`src/rtl/mem_arb_pkg.sv`:
```
// Shared types for the unified instruction/data memory-port arbiter.
// Handshake: a requester holds req until its one-cycle valid; memory completes with ready.
package mem_arb_pkg;

   typedef enum logic [1:0] {
      StIdle   = 2'd0,
      StIfBusy = 2'd1,
      StDmBusy = 2'd2,
      StDone   = 2'd3
   } state_e;

   typedef enum logic {
      GntIf = 1'b0,
      GntDm = 1'b1
   } gnt_e;

   localparam int unsigned WordOffW = 2;

   function automatic logic misaligned(input logic [WordOffW-1:0] lo);
      return lo != '0;
   endfunction

endpackage

```
`src/rtl/mem_port_arbiter_if.sv`:
```
// Pipeline-side requests and memory-side handshake of the shared memory port.
interface mem_port_arbiter_if #(
   parameter int unsigned ADDR_W = 32,
   parameter int unsigned DATA_W = 32
);
   logic              if_req;
   logic [ADDR_W-1:0] if_addr;
   logic [DATA_W-1:0] if_rdata;
   logic              if_valid;
   logic              if_err;
   logic              dm_req;
   logic              dm_we;
   logic [ADDR_W-1:0] dm_addr;
   logic [DATA_W-1:0] dm_wdata;
   logic [DATA_W-1:0] dm_rdata;
   logic              dm_valid;
   logic              dm_err;
   logic              stall;
   logic              mem_req;
   logic              mem_we;
   logic [ADDR_W-1:0] mem_addr;
   logic [DATA_W-1:0] mem_wdata;
   logic [DATA_W-1:0] mem_rdata;
   logic              mem_ready;

   modport slave (
      input  if_req, if_addr, dm_req, dm_we, dm_addr, dm_wdata, mem_rdata, mem_ready,
      output if_rdata, if_valid, if_err, dm_rdata, dm_valid, dm_err, stall,
      output mem_req, mem_we, mem_addr, mem_wdata
   );

   modport master (
      output if_req, if_addr, dm_req, dm_we, dm_addr, dm_wdata, mem_rdata, mem_ready,
      input  if_rdata, if_valid, if_err, dm_rdata, dm_valid, dm_err, stall,
      input  mem_req, mem_we, mem_addr, mem_wdata
   );
endinterface

```
`src/rtl/mem_arb_watchdog.sv`:
```
// Busy-cycle counter that flags the last allowed cycle of a memory access.
module mem_arb_watchdog #(
   parameter int unsigned TIMEOUT = 16
) (
   input  logic clock,
   input  logic reset,
   input  logic busy,
   output logic timeout
);
   localparam int unsigned CntW = (TIMEOUT > 1) ? $clog2(TIMEOUT) : 1;
   localparam int unsigned Last = (TIMEOUT > 0) ? TIMEOUT - 1 : 0;

   logic [CntW-1:0] cnt_q, cnt_d;

   // Idle cycles hold the count at zero, so every access starts counting from 0.
   always_comb begin
      cnt_d = busy ? cnt_q + CntW'(1) : '0;
   end

   always_ff @(posedge clock or negedge reset) begin
      if (!reset) begin
         cnt_q <= '0;
      end else begin
         cnt_q <= cnt_d;
      end
   end

   assign timeout = (TIMEOUT != 0) && busy && (cnt_q == CntW'(Last));

endmodule

```
`src/rtl/mem_port_arbiter.sv`:
```
// Arbitrates the single-port unified memory between instruction fetch and load/store.
module mem_port_arbiter
   import mem_arb_pkg::*;
#(
   parameter int unsigned ADDR_W  = 32,
   parameter int unsigned DATA_W  = 32,
   parameter int unsigned TIMEOUT = 16
) (
   input logic               clock,
   input logic               reset,
   mem_port_arbiter_if.slave bus
);
   state_e            state_q, state_d;
   gnt_e              gnt;
   logic              if_elig, dm_elig, busy, timeout;
   logic              last_was_dm_q, last_was_dm_d;
   logic              mem_req_q, mem_req_d, mem_we_q, mem_we_d;
   logic [ADDR_W-1:0] mem_addr_q, mem_addr_d;
   logic [DATA_W-1:0] mem_wdata_q, mem_wdata_d;
   logic [DATA_W-1:0] if_rdata_q, if_rdata_d, dm_rdata_q, dm_rdata_d;
   logic              if_valid_q, if_valid_d, dm_valid_q, dm_valid_d;
   logic              if_err_q, if_err_d, dm_err_q, dm_err_d;

   assign busy = (state_q == StIfBusy) || (state_q == StDmBusy);

   mem_arb_watchdog #(
      .TIMEOUT(TIMEOUT)
   ) u_watchdog (
      .clock  (clock),
      .reset  (reset),
      .busy   (busy),
      .timeout(timeout)
   );

   assign if_elig = bus.if_req & ~if_valid_q;
   assign dm_elig = bus.dm_req & ~dm_valid_q;
   // Data side wins ties unless it won the previous grant, so fetch cannot starve.
   assign gnt = (dm_elig && !(if_elig && last_was_dm_q)) ? GntDm : GntIf;

   always_comb begin
      state_d       = state_q;
      last_was_dm_d = last_was_dm_q;
      mem_req_d     = mem_req_q;
      mem_we_d      = mem_we_q;
      mem_addr_d    = mem_addr_q;
      mem_wdata_d   = mem_wdata_q;
      if_rdata_d    = if_rdata_q;
      dm_rdata_d    = dm_rdata_q;
      if_valid_d    = 1'b0;
      dm_valid_d    = 1'b0;
      if_err_d      = 1'b0;
      dm_err_d      = 1'b0;
      unique case (state_q)
         StIdle: begin
            if (if_elig || dm_elig) begin
               last_was_dm_d = (gnt == GntDm);
               if (gnt == GntDm && misaligned(bus.dm_addr[WordOffW-1:0])) begin
                  state_d    = StDone;
                  dm_valid_d = 1'b1;
                  dm_err_d   = 1'b1;
               end else if (gnt == GntDm) begin
                  state_d     = StDmBusy;
                  mem_req_d   = 1'b1;
                  mem_we_d    = bus.dm_we;
                  mem_addr_d  = {bus.dm_addr[ADDR_W-1:WordOffW], {WordOffW{1'b0}}};
                  mem_wdata_d = bus.dm_wdata;
               end else begin
                  state_d    = StIfBusy;
                  mem_req_d  = 1'b1;
                  mem_we_d   = 1'b0;
                  mem_addr_d = {bus.if_addr[ADDR_W-1:WordOffW], {WordOffW{1'b0}}};
               end
            end
         end
         StIfBusy, StDmBusy: begin
            if (bus.mem_ready || timeout) begin
               state_d   = StDone;
               mem_req_d = 1'b0;
               if (state_q == StIfBusy) begin
                  if_valid_d = 1'b1;
                  if_err_d   = ~bus.mem_ready;
                  if_rdata_d = bus.mem_ready ? bus.mem_rdata : '0;
               end else begin
                  dm_valid_d = 1'b1;
                  dm_err_d   = ~bus.mem_ready;
                  if (!bus.mem_ready) begin
                     dm_rdata_d = '0;
                  end else if (!mem_we_q) begin
                     dm_rdata_d = bus.mem_rdata;
                  end
               end
            end
         end
         StDone: state_d = StIdle;
         default: state_d = StIdle;
      endcase
   end

   always_ff @(posedge clock or negedge reset) begin
      if (!reset) begin
         state_q       <= StIdle;
         last_was_dm_q <= 1'b0;
         mem_req_q     <= 1'b0;
         mem_we_q      <= 1'b0;
         mem_addr_q    <= '0;
         mem_wdata_q   <= '0;
         if_rdata_q    <= '0;
         dm_rdata_q    <= '0;
         if_valid_q    <= 1'b0;
         dm_valid_q    <= 1'b0;
         if_err_q      <= 1'b0;
         dm_err_q      <= 1'b0;
      end else begin
         state_q       <= state_d;
         last_was_dm_q <= last_was_dm_d;
         mem_req_q     <= mem_req_d;
         mem_we_q      <= mem_we_d;
         mem_addr_q    <= mem_addr_d;
         mem_wdata_q   <= mem_wdata_d;
         if_rdata_q    <= if_rdata_d;
         dm_rdata_q    <= dm_rdata_d;
         if_valid_q    <= if_valid_d;
         dm_valid_q    <= dm_valid_d;
         if_err_q      <= if_err_d;
         dm_err_q      <= dm_err_d;
      end
   end

   assign bus.mem_req   = mem_req_q;
   assign bus.mem_we    = mem_we_q;
   assign bus.mem_addr  = mem_addr_q;
   assign bus.mem_wdata = mem_wdata_q;
   assign bus.if_rdata  = if_rdata_q;
   assign bus.dm_rdata  = dm_rdata_q;
   assign bus.if_valid  = if_valid_q;
   assign bus.dm_valid  = dm_valid_q;
   assign bus.if_err    = if_err_q;
   assign bus.dm_err    = dm_err_q;
   assign bus.stall     = (bus.if_req & ~if_valid_q) | (bus.dm_req & ~dm_valid_q);

endmodule

```
`src/flat_wrapper.sv`:
```
// flat-port wrapper written by rule: the top's interface ports become plain ports
module mem_port_arbiter_flat import mem_arb_pkg::*;
#(
   parameter int unsigned ADDR_W  = 32,
   parameter int unsigned DATA_W  = 32,
   parameter int unsigned TIMEOUT = 16
)
  (clock, reset, bus_if_req, bus_if_addr, bus_dm_req, bus_dm_we, bus_dm_addr, bus_dm_wdata, bus_mem_rdata, bus_mem_ready, bus_if_rdata, bus_if_valid, bus_if_err, bus_dm_rdata, bus_dm_valid, bus_dm_err, bus_stall, bus_mem_req, bus_mem_we, bus_mem_addr, bus_mem_wdata);
  mem_port_arbiter_if #(.ADDR_W(ADDR_W), .DATA_W(DATA_W)) bus_i ();
  input logic clock;
  input logic reset;
  input wire logic [$bits(bus_i.if_req)-1:0] bus_if_req;
  input wire logic [$bits(bus_i.if_addr)-1:0] bus_if_addr;
  input wire logic [$bits(bus_i.dm_req)-1:0] bus_dm_req;
  input wire logic [$bits(bus_i.dm_we)-1:0] bus_dm_we;
  input wire logic [$bits(bus_i.dm_addr)-1:0] bus_dm_addr;
  input wire logic [$bits(bus_i.dm_wdata)-1:0] bus_dm_wdata;
  input wire logic [$bits(bus_i.mem_rdata)-1:0] bus_mem_rdata;
  input wire logic [$bits(bus_i.mem_ready)-1:0] bus_mem_ready;
  output wire logic [$bits(bus_i.if_rdata)-1:0] bus_if_rdata;
  output wire logic [$bits(bus_i.if_valid)-1:0] bus_if_valid;
  output wire logic [$bits(bus_i.if_err)-1:0] bus_if_err;
  output wire logic [$bits(bus_i.dm_rdata)-1:0] bus_dm_rdata;
  output wire logic [$bits(bus_i.dm_valid)-1:0] bus_dm_valid;
  output wire logic [$bits(bus_i.dm_err)-1:0] bus_dm_err;
  output wire logic [$bits(bus_i.stall)-1:0] bus_stall;
  output wire logic [$bits(bus_i.mem_req)-1:0] bus_mem_req;
  output wire logic [$bits(bus_i.mem_we)-1:0] bus_mem_we;
  output wire logic [$bits(bus_i.mem_addr)-1:0] bus_mem_addr;
  output wire logic [$bits(bus_i.mem_wdata)-1:0] bus_mem_wdata;
  assign bus_i.if_req = bus_if_req;
  assign bus_i.if_addr = bus_if_addr;
  assign bus_i.dm_req = bus_dm_req;
  assign bus_i.dm_we = bus_dm_we;
  assign bus_i.dm_addr = bus_dm_addr;
  assign bus_i.dm_wdata = bus_dm_wdata;
  assign bus_i.mem_rdata = bus_mem_rdata;
  assign bus_i.mem_ready = bus_mem_ready;
  assign bus_if_rdata = bus_i.if_rdata;
  assign bus_if_valid = bus_i.if_valid;
  assign bus_if_err = bus_i.if_err;
  assign bus_dm_rdata = bus_i.dm_rdata;
  assign bus_dm_valid = bus_i.dm_valid;
  assign bus_dm_err = bus_i.dm_err;
  assign bus_stall = bus_i.stall;
  assign bus_mem_req = bus_i.mem_req;
  assign bus_mem_we = bus_i.mem_we;
  assign bus_mem_addr = bus_i.mem_addr;
  assign bus_mem_wdata = bus_i.mem_wdata;
  mem_port_arbiter #(.ADDR_W(ADDR_W), .DATA_W(DATA_W), .TIMEOUT(TIMEOUT)) u_core (.clock(clock), .reset(reset), .bus(bus_i));
endmodule
```
`config.mk`:
```
export PLATFORM = ihp-sg13g2
export DESIGN_NAME = mem_port_arbiter_flat
export DESIGN_NICKNAME = d
export VERILOG_FILES = /design/src/rtl/mem_arb_pkg.sv /design/src/rtl/mem_port_arbiter_if.sv /design/src/rtl/mem_arb_watchdog.sv /design/src/rtl/mem_port_arbiter.sv /design/src/flat_wrapper.sv
export SDC_FILE = /design/constraint.sdc
export NUM_CORES = 1
export LEC_CHECK = 0
export ABC_AREA = 1
export BUFFER_PORTS_ARGS = -buffer_cell sg13g2_buf_2
export CAP_MARGIN = 20
export CELL_PAD_IN_SITES_DETAIL_PLACEMENT = 0
export CELL_PAD_IN_SITES_GLOBAL_PLACEMENT = 1
export CORE_MARGIN = 25
export CORE_UTILIZATION = 23
export CTS_CLUSTER_SIZE = 8
export DETAILED_ROUTE_END_ITERATION = 16
export GPL_TIMING_DRIVEN = 0
export PLACE_DENSITY = 0.61
export SYNTH_ARGS = -nofsm -noshare
export SYNTH_HDL_FRONTEND = slang
export SYNTH_SLANG_ARGS = --single-unit
```
`constraint.sdc`:
```
create_clock -name clock -period 1.2 [get_ports clock]
set_clock_uncertainty 0.05 [all_clocks]
set_input_delay 0.24 -clock clock [delete_from_list [all_inputs] [get_ports clock]]
set_output_delay 0.24 -clock clock [all_outputs]
set_load 0.005 [all_outputs]
```
==> parameters.txt, run 1 <==
Parameter                              Value

STA
  Timing-limited maximum frequency    0.808 GHz
  Total setup violations reported at the end of the flow    30
  Final Hold Vio Count    0
  Max-fanout violation count    1
  Worst hold slack after final layout    0.0195 ns
  Pin slew with the least headroom to its limit    ~0.27 ns
  Fin worst setup slack    -0.0370 ns
  Final worst-path cycle share    1.03
  Post-route minimum period    approximately 1.2 ns
  Setup repair after global routing missed its margin    yes
  Rel. slew slack    0.894
  Total count of max-transition violations in the final report    0

Clock network
  Clock tree from TritonCTS    done
  H-tree depth reported by CTS    5
  Cts bufs inserted    approximately 50
  Total clock sinks    139
  Clock transition time at the flip-flop clock pins of the worst setup and hold paths    around 0.03 ns
  Skew-Pair Late Insertion Delay    roughly 0.37 ns
  CTS root buf    buf_8
  Clock Path Buffers    3

Yosys
  Mapped cell area    0.0115 sq mm
  Primary flip-flop cell chosen by synthesis mapping    dfrbpq_1
  Most instantiated library cell after synthesis    dfrbpq_1
  Gate count after technology mapping    approximately 600
  Synthesized area per cell    19.3 sq um
  Portion of synthesized cell area occupied by the leading cell type    0.591
  Share of the yosys chip area belonging to registers    0.591
  Yosys synthesis warning count    1
  Synth top area cells    dfrbpq_1 59%, nand2_2 6.0%, o21ai_1 5.1%, mux2_1 5.0%, buf_8 3.3%
  Post-synthesis cell type with the largest combined area    dfrbpq_1
  Leading cell types by count after synthesis    139 x dfrbpq_1, 65 x o21ai_1, 63 x nand2_2, 44 x inv_1
  Number of storage elements in the synthesis netlist    around 140
  Post-synthesis cell type count    28

Global route
  Total congestion overflow    0
  Global-route usage over all layers    0.0618
  Maximum number of pins on one net before global-route repair    17
  Antenna violations before repair    0
  Via count of the first global-routing pass    6333
  First-pass GRT wire length    51200 um

Worst setup path
  Worst Path Arrival    approximately 1.4 ns
  Sort of element at the end of the critical path    flop
  Peak fanout along the critical path    8
  Critical path start-end classification    reg -> reg
  Depth of the worst register-to-register path    13
  Data required time at the worst endpoint    1.40 ns
  Crit start category    flop

Floorplan
  Height of the die    274 um
  Die Area    between 0.07 and 0.08 sq mm
  Number of tapcells    0
  CORE AREA    0.0489 sq mm
  Width of the die    274 um
  Io pins    around 270
  FP Rows    58
  Starting density of the core    0.235

Route
  Via Count    5718
  Routed wirelength normalized by instance count    33.5 um
  Ratio of routed vias to standard cells    5.28
  Remaining design rule violation count    0
  Antenna Nets Post-Route    0
  Post-Route WL    36300 um
  Violation count after the first detailed-route iteration    178
  1st-pass router iterations    4

Cells and area
  Diodes inserted    0
  Sequential standard cell area    0.00682 sq mm
  Synthesis-to-finish area growth    55.3%
  Multi-input logic area    between 0.003 and 0.004 sq mm
  Post-layout net count    roughly 1200
  # fillers    3098
  Share of post-route cells with drive strength above 1    0.421
  Post-layout instance count excluding filler cells    1083

Place
  Total instance count after detailed placement    925
  Post-detailed-placement half-perimeter wirelength    roughly 29000 um
  Routability-driven placement congestion ratio    0.587
  Buffers on Ports    263

Run
  Reported max-cap violation count    0

Status
  Failing checks    fanout limit, setup timing
  Outcome    finished, violations left

Power and ir drop
  Worst IR Drop VDD    ~0.018 V
  Power density relative to cell area    1220 mW/mm^2
  Leakage power    2.10 uW

Hold path
  Tightest Hold Check Type    in -> reg
  Cells on Worst Hold Path    2
## final cells by class
type | count | area share
multi-input combinational | 363 | 0.207
tie | 2 | 0.000812
inverter | 49 | 0.0166
sequential | 139 | 0.381
timing repair buffer | 425 | 0.263
clock buffer | 49 | 0.0841
clock inverter | 11 | 0.00335
buffer | 45 | 0.0440
## logic make-up (layout without fill, tap and decap cells)
logic type,Yosys count,in the layout,synth area share
muxes,32,32,0.0504
AOI/OAI and AO/OA,99,99,0.0788
buffers and inverters,95,579,0.0876
DFF,139,139,0.591
and+or+nand+nor,232,232,0.191
other,1,2,0.000630
## flip-flops by register name (all words and copies together) (netlist names)
| signal | count |
|---|---|
| u_core.bus.dm_rdata | 32 |
| u_core.bus.if_rdata | 32 |
| u_core.bus.mem_wdata | 32 |
| u_core.bus.mem_addr | 30 |
| u_core.u_watchdog.cnt_q | 4 |
| u_core.state_q | 2 |
| u_core.bus.dm_err | 1 |
| u_core.bus.dm_valid | 1 |
| u_core.bus.if_err | 1 |
| u_core.bus.if_valid | 1 |
| u_core.bus.mem_req | 1 |
| u_core.bus.mem_we | 1 |
| u_core.last_was_dm_q | 1 |
## per-stage QoR
step | total power (uW) | TNS [ns] | area [sq um] | util | setup slack [ns]
floorplan | 12400 | 0 | 11500 | - | 0.110
finish | 21800 | -0.849 | 17900 | 0.365 | -0.0370
global route | 23000 | -3.24 | 17900 | 0.365 | -0.111
global placement | 15200 | -163.23 | 13900 | 0.284 | -1.24
detailed placement | 15400 | -70.53 | 14400 | 0.294 | -0.534
CTS | 21800 | -0.390 | 17300 | 0.354 | -0.0233
## critical path: stages (launching register included)
cell      delay [ns]
dfrbpq_2        0.20
buf_8           0.08
nor2_2          0.06
buf_8           0.08
nor2_2          0.04
inv_2           0.04
nand2_2         0.05
nand2_2         0.06
nand3_1         0.12
buf_8           0.12
buf_16          0.08
buf_16          0.08
nand2_2         0.03
nand2_2         0.04
## worst paths after layout
kind	slack [ns]	end	start
worst max-delay path	-0.04	u_core.bus.dm_rdata[13]$_DFFE_PN0P_	u_core.state_q[1]$_DFFE_PN0P_
worst min register to register	0.23	u_core.bus.dm_rdata[5]$_DFFE_PN0P_	u_core.bus.dm_rdata[5]$_DFFE_PN0P_
worst max register to register	-0.04	u_core.bus.dm_rdata[13]$_DFFE_PN0P_	u_core.state_q[1]$_DFFE_PN0P_
worst min-delay path	0.02	u_core.bus.mem_wdata[18]$_DFFE_PN0P_	bus_dm_wdata[18]
min in group asynchronous	0.36	u_core.bus.if_rdata[16]$_DFFE_PN0P_	reset
max in group asynchronous	0.11	u_core.bus.mem_wdata[18]$_DFFE_PN0P_	reset
## power by group
part	total [uW]	internal, uW	switching [uW]
clock network	5740	3980	1760
registers	9890	9170	715
logic	6160	3280	2880
total	21800	16400	5350
## layout by cell type, fill, tap and decap left out, types with 2 or more instances in the layout
cell / n
nand3_1: 37
dfrbpq_1: 133
buf_1: 87
inv_2: 4
tielo: 2
nor2_2: 4
nand2_1: 14
o21ai_1: 65
nand4_1: 32
dfrbpq_2: 6
a21oi_1: 32
buf_8: 56
buf_4: 9
mux2_1: 32
buf_2: 274
nor3_1: 5
buf_16: 31
nor2_1: 37
inv_1: 53
nand2b_1: 32
dlygate4sd3_1: 62
nand2_2: 66
inv_4: 2
## metal layers
layer / vias up / wire [um] / GRT usage / part of all wire
Metal2: 2618 / 18300 / 0.139 / 0.50
Metal3: 34 / 17800 / 0.110 / 0.49
Metal5: - / 0 / 0 / 0
Metal4: 0 / 192 / 0 / 0.0053
Metal1: 3066 / - / - / -
## what timing repair did
item	in CTS	in global routing
hold buffers	56	6
endpoints found under the hold margin	74	7
pin swaps	4	11
setup endpoints to repair	140	113
resized for setup	60	32
setup buffers	12	27
(Power assumes the default switching activity.)
==> run 2, diff against run 1 <==
--- a/config.mk
+++ b/config.mk
@@ -8,14 +8,12 @@
 export ABC_AREA = 1
 export BUFFER_PORTS_ARGS = -buffer_cell sg13g2_buf_2
 export CAP_MARGIN = 20
-export CELL_PAD_IN_SITES_DETAIL_PLACEMENT = 0
-export CELL_PAD_IN_SITES_GLOBAL_PLACEMENT = 1
 export CORE_MARGIN = 25
 export CORE_UTILIZATION = 23
 export CTS_CLUSTER_SIZE = 8
 export DETAILED_ROUTE_END_ITERATION = 16
 export GPL_TIMING_DRIVEN = 0
-export PLACE_DENSITY = 0.61
+export PLACE_DENSITY = 0.52
 export SYNTH_ARGS = -nofsm -noshare
 export SYNTH_HDL_FRONTEND = slang
 export SYNTH_SLANG_ARGS = --single-unit
==> parameters.txt, run 2 (synthesis gave the netlist of run 1 again) <==
Parameter                              Value

Route
  Ratio of routed vias to standard cells    5.36 (+1.5%)
  Remaining design rule violation count    0 (unchanged)
  1st-pass router iterations    4 (unchanged)
  Metal2 wire length    18800 um (+2.7%)
  Post-Route WL    36900 um (+1.7%)
  Via Count    5819 (+1.8%)
  Violation count after the first detailed-route iteration    217 (+22%)
  Routed wirelength normalized by instance count    34.0 um (+1.5%)
  Antenna Nets Post-Route    0 (unchanged)
  Amount of wire on Metal4 after detailed routing    155 um (-19%)
  Routed length on Metal3    17900 um (+1.0%)

Cells and area
  Sequential standard cell area    0.00682 sq mm (about the same)
  Multi-input logic area    0.00375 sq mm (+1.4%)
  Post-layout instance count excluding filler cells    1086 (+0.28%)
  Diodes inserted    0 (unchanged)
  Post-layout net count    1211 (+0.25%)
  Synthesis-to-finish area growth    57.6%
  # fillers    3091 (-0.23%)
  Most frequent standard cell in the layout excluding fill and tap cells    buf_2
  Commonest cells after routing, fill and taps aside    281 x buf_2, 132 x dfrbpq_1, 80 x buf_1, 67 x nand2_2, 65 x o21ai_1
  Share of post-route cells with drive strength above 1    0.441 (+0.0200)

Global route
  Maximum number of pins on one net before global-route repair    17 (unchanged)
  Via count of the first global-routing pass    6416 (+1.3%)
  Total congestion overflow    0 (unchanged)
  Global-route usage over all layers    0.0630 (+0.00115)
  Antenna violations before repair    0 (unchanged)
  First-pass GRT wire length    52300 um (+2.1%)

Worst setup path
  Critical path start-end classification    reg -> reg
  Register-to-register path setup slack    -0.02 ns (+0.02 ns)
  Crit path to    u_core.bus.mem_wdata[25]$_DFFE_PN0P_
  Crit start category    flop
  Crit path from    u_core.bus.dm_valid$_DFF_PN0_
  Depth of the worst register-to-register path    10 (-3)
  Data required time at the worst endpoint    1.40 ns (about the same)
  Worst reg2reg path endpoint    u_core.bus.mem_wdata[25]$_DFFE_PN0P_
  Sort of element at the end of the critical path    flop
  Peak fanout along the critical path    7 (-1)
  Worst Path Arrival    1.42 ns (-0.02 ns)
  Reg2reg start    u_core.bus.dm_valid$_DFF_PN0_

Clock network
  Clock tree from TritonCTS    done
  Total clock sinks    139 (unchanged)
  Cts bufs inserted    49 (unchanged)
  Clock Path Buffers    3 (unchanged)
  H-tree depth reported by CTS    5 (unchanged)
  Clock transition time at the flip-flop clock pins of the worst setup and hold paths    0.03 ns (about the same)
  Skew-Pair Late Insertion Delay    0.38 ns (about the same)
  CTS root buf    buf_8

Place
  Post-detailed-placement half-perimeter wirelength    29200 um (+1.3%)
  Routability-driven placement congestion ratio    0.572 (-2.6%)
  Buffers on Ports    263 (unchanged)
  Total instance count after detailed placement    924 (-0.11%)

STA
  Final worst-path cycle share    1.02 (-0.0144)
  Fin worst setup slack    -0.0198 ns (+0.0173 ns)
  Setup repair after global routing missed its margin    yes
  Total count of max-transition violations in the final report    0 (unchanged)
  Total setup violations reported at the end of the flow    26 (-13%)
  Pin slew with the least headroom to its limit    0.256 ns (-0.0101 ns)
  Post-route minimum period    1.22 ns (-0.0173 ns)
  Timing-limited maximum frequency    0.820 GHz (+1.4%)
  Max-fanout violation count    1 (unchanged)
  Rel. slew slack    0.898 (+0.00404)
  Final Hold Vio Count    0 (unchanged)

Floorplan
  Number of tapcells    0 (unchanged)
  Height of the die    274 um (unchanged)
  Starting density of the core    0.235 (unchanged)
  Die Area    0.0749 sq mm (unchanged)
  CORE AREA    0.0489 sq mm (unchanged)
  FP Rows    58 (unchanged)
  Io pins    269 (unchanged)
  Width of the die    274 um (unchanged)

Power and ir drop
  Leakage power    2.09 uW (-0.65%)
  Power density relative to cell area    1210 mW/mm^2 (-0.33%)
  Worst IR Drop VDD    0.0190 V (+6.1%)
  Total power    22000 uW (+1.2%)

Status
  Outcome    finished, violations left
  Failing checks    fanout limit, setup timing

Run
  Reported max-cap violation count    0 (unchanged)

Hold path
  Tightest Hold Check Type    in -> reg
[run 2: where the power goes]
part,internal [uW],switching [uW]
combinational,3410,2960
clock,3980,1780
sequential,9180,745
total,16600,5480
[run 2: worst min-delay path by stage]
stage | depth (start not counted) | slack, ns | from | end
6_report | 2 | 0.02 | bus_dm_wdata[14] | u_core.bus.mem_wdata[14]$_DFFE_PN0P_
5_1_grt | 3 | 0.003 | bus_mem_rdata[12] | u_core.bus.dm_rdata[12]$_DFFE_PN0P_
4_1_cts | 2 | 0.0009 | bus_dm_wdata[14] | u_core.bus.mem_wdata[14]$_DFFE_PN0P_
3_5_place_dp | 1 | 0.22 | u_core.u_watchdog.cnt_q[0]$_DFF_PN0_ | u_core.u_watchdog.cnt_q[0]$_DFF_PN0_
3_3_place_gp | 1 | 0.22 | u_core.u_watchdog.cnt_q[0]$_DFF_PN0_ | u_core.u_watchdog.cnt_q[0]$_DFF_PN0_
2_1_floorplan | 1 | 0.21 | u_core.u_watchdog.cnt_q[0]$_DFF_PN0_ | u_core.u_watchdog.cnt_q[0]$_DFF_PN0_
[run 2: area by class of cell]
| class | count | area share |
|---|---|---|
| sequential | 139 | 0.376 |
| multi-input combinational | 363 | 0.207 |
| timing repair buffer | 428 | 0.268 |
| clock inverter | 11 | 0.00330 |
| tie | 2 | 0.000800 |
| inverter | 49 | 0.0164 |
| clock buffer | 49 | 0.0829 |
| buffer | 45 | 0.0456 |
[run 2: metal layers]
metal	GRT usage	vias to the layer above	share of wire
Metal5	0	-	0
Metal2	0.143	2707	0.51
Metal4	0	0	0.0042
Metal3	0.112	32	0.49
Metal1	-	3080	-
[run 2: stage by stage]
step	cell area, sq um	util	TNS (ns)	hold WS (ns)	worst slack [ns]
2_1_floorplan	11500	-	0	0.208	0.110
3_3_place_gp	13900	0.284	-165.29	0.224	-1.23
3_5_place_dp	14400	0.293	-81.10	0.224	-0.588
4_1_cts	17400	0.355	-2.19	0.000881	-0.0627
5_1_grt	18200	0.371	-5.71	0.00342	-0.0968
6_report	18200	0.371	-0.256	0.0239	-0.0198
[run 2: repair_timing]
action / in CTS / in global routing
setup buffers: 12 / 30
hold buffers: 57 / 5
pin swaps: 3 / 7
hold endpoints to repair: 73 / 6
setup endpoints to repair: 155 / 115
gates resized for setup: 68 / 65
[run 2: worst max-delay path: stages, from the launching register on]
cell	delay (ns)
dfrbpq_2	0.19
nor2_2	0.07
nand2_2	0.07
buf_8	0.08
buf_16	0.08
inv_8	0.02
nand3_1	0.11
buf_8	0.14
buf_16	0.08
buf_1	0.08
mux2_1	0.13
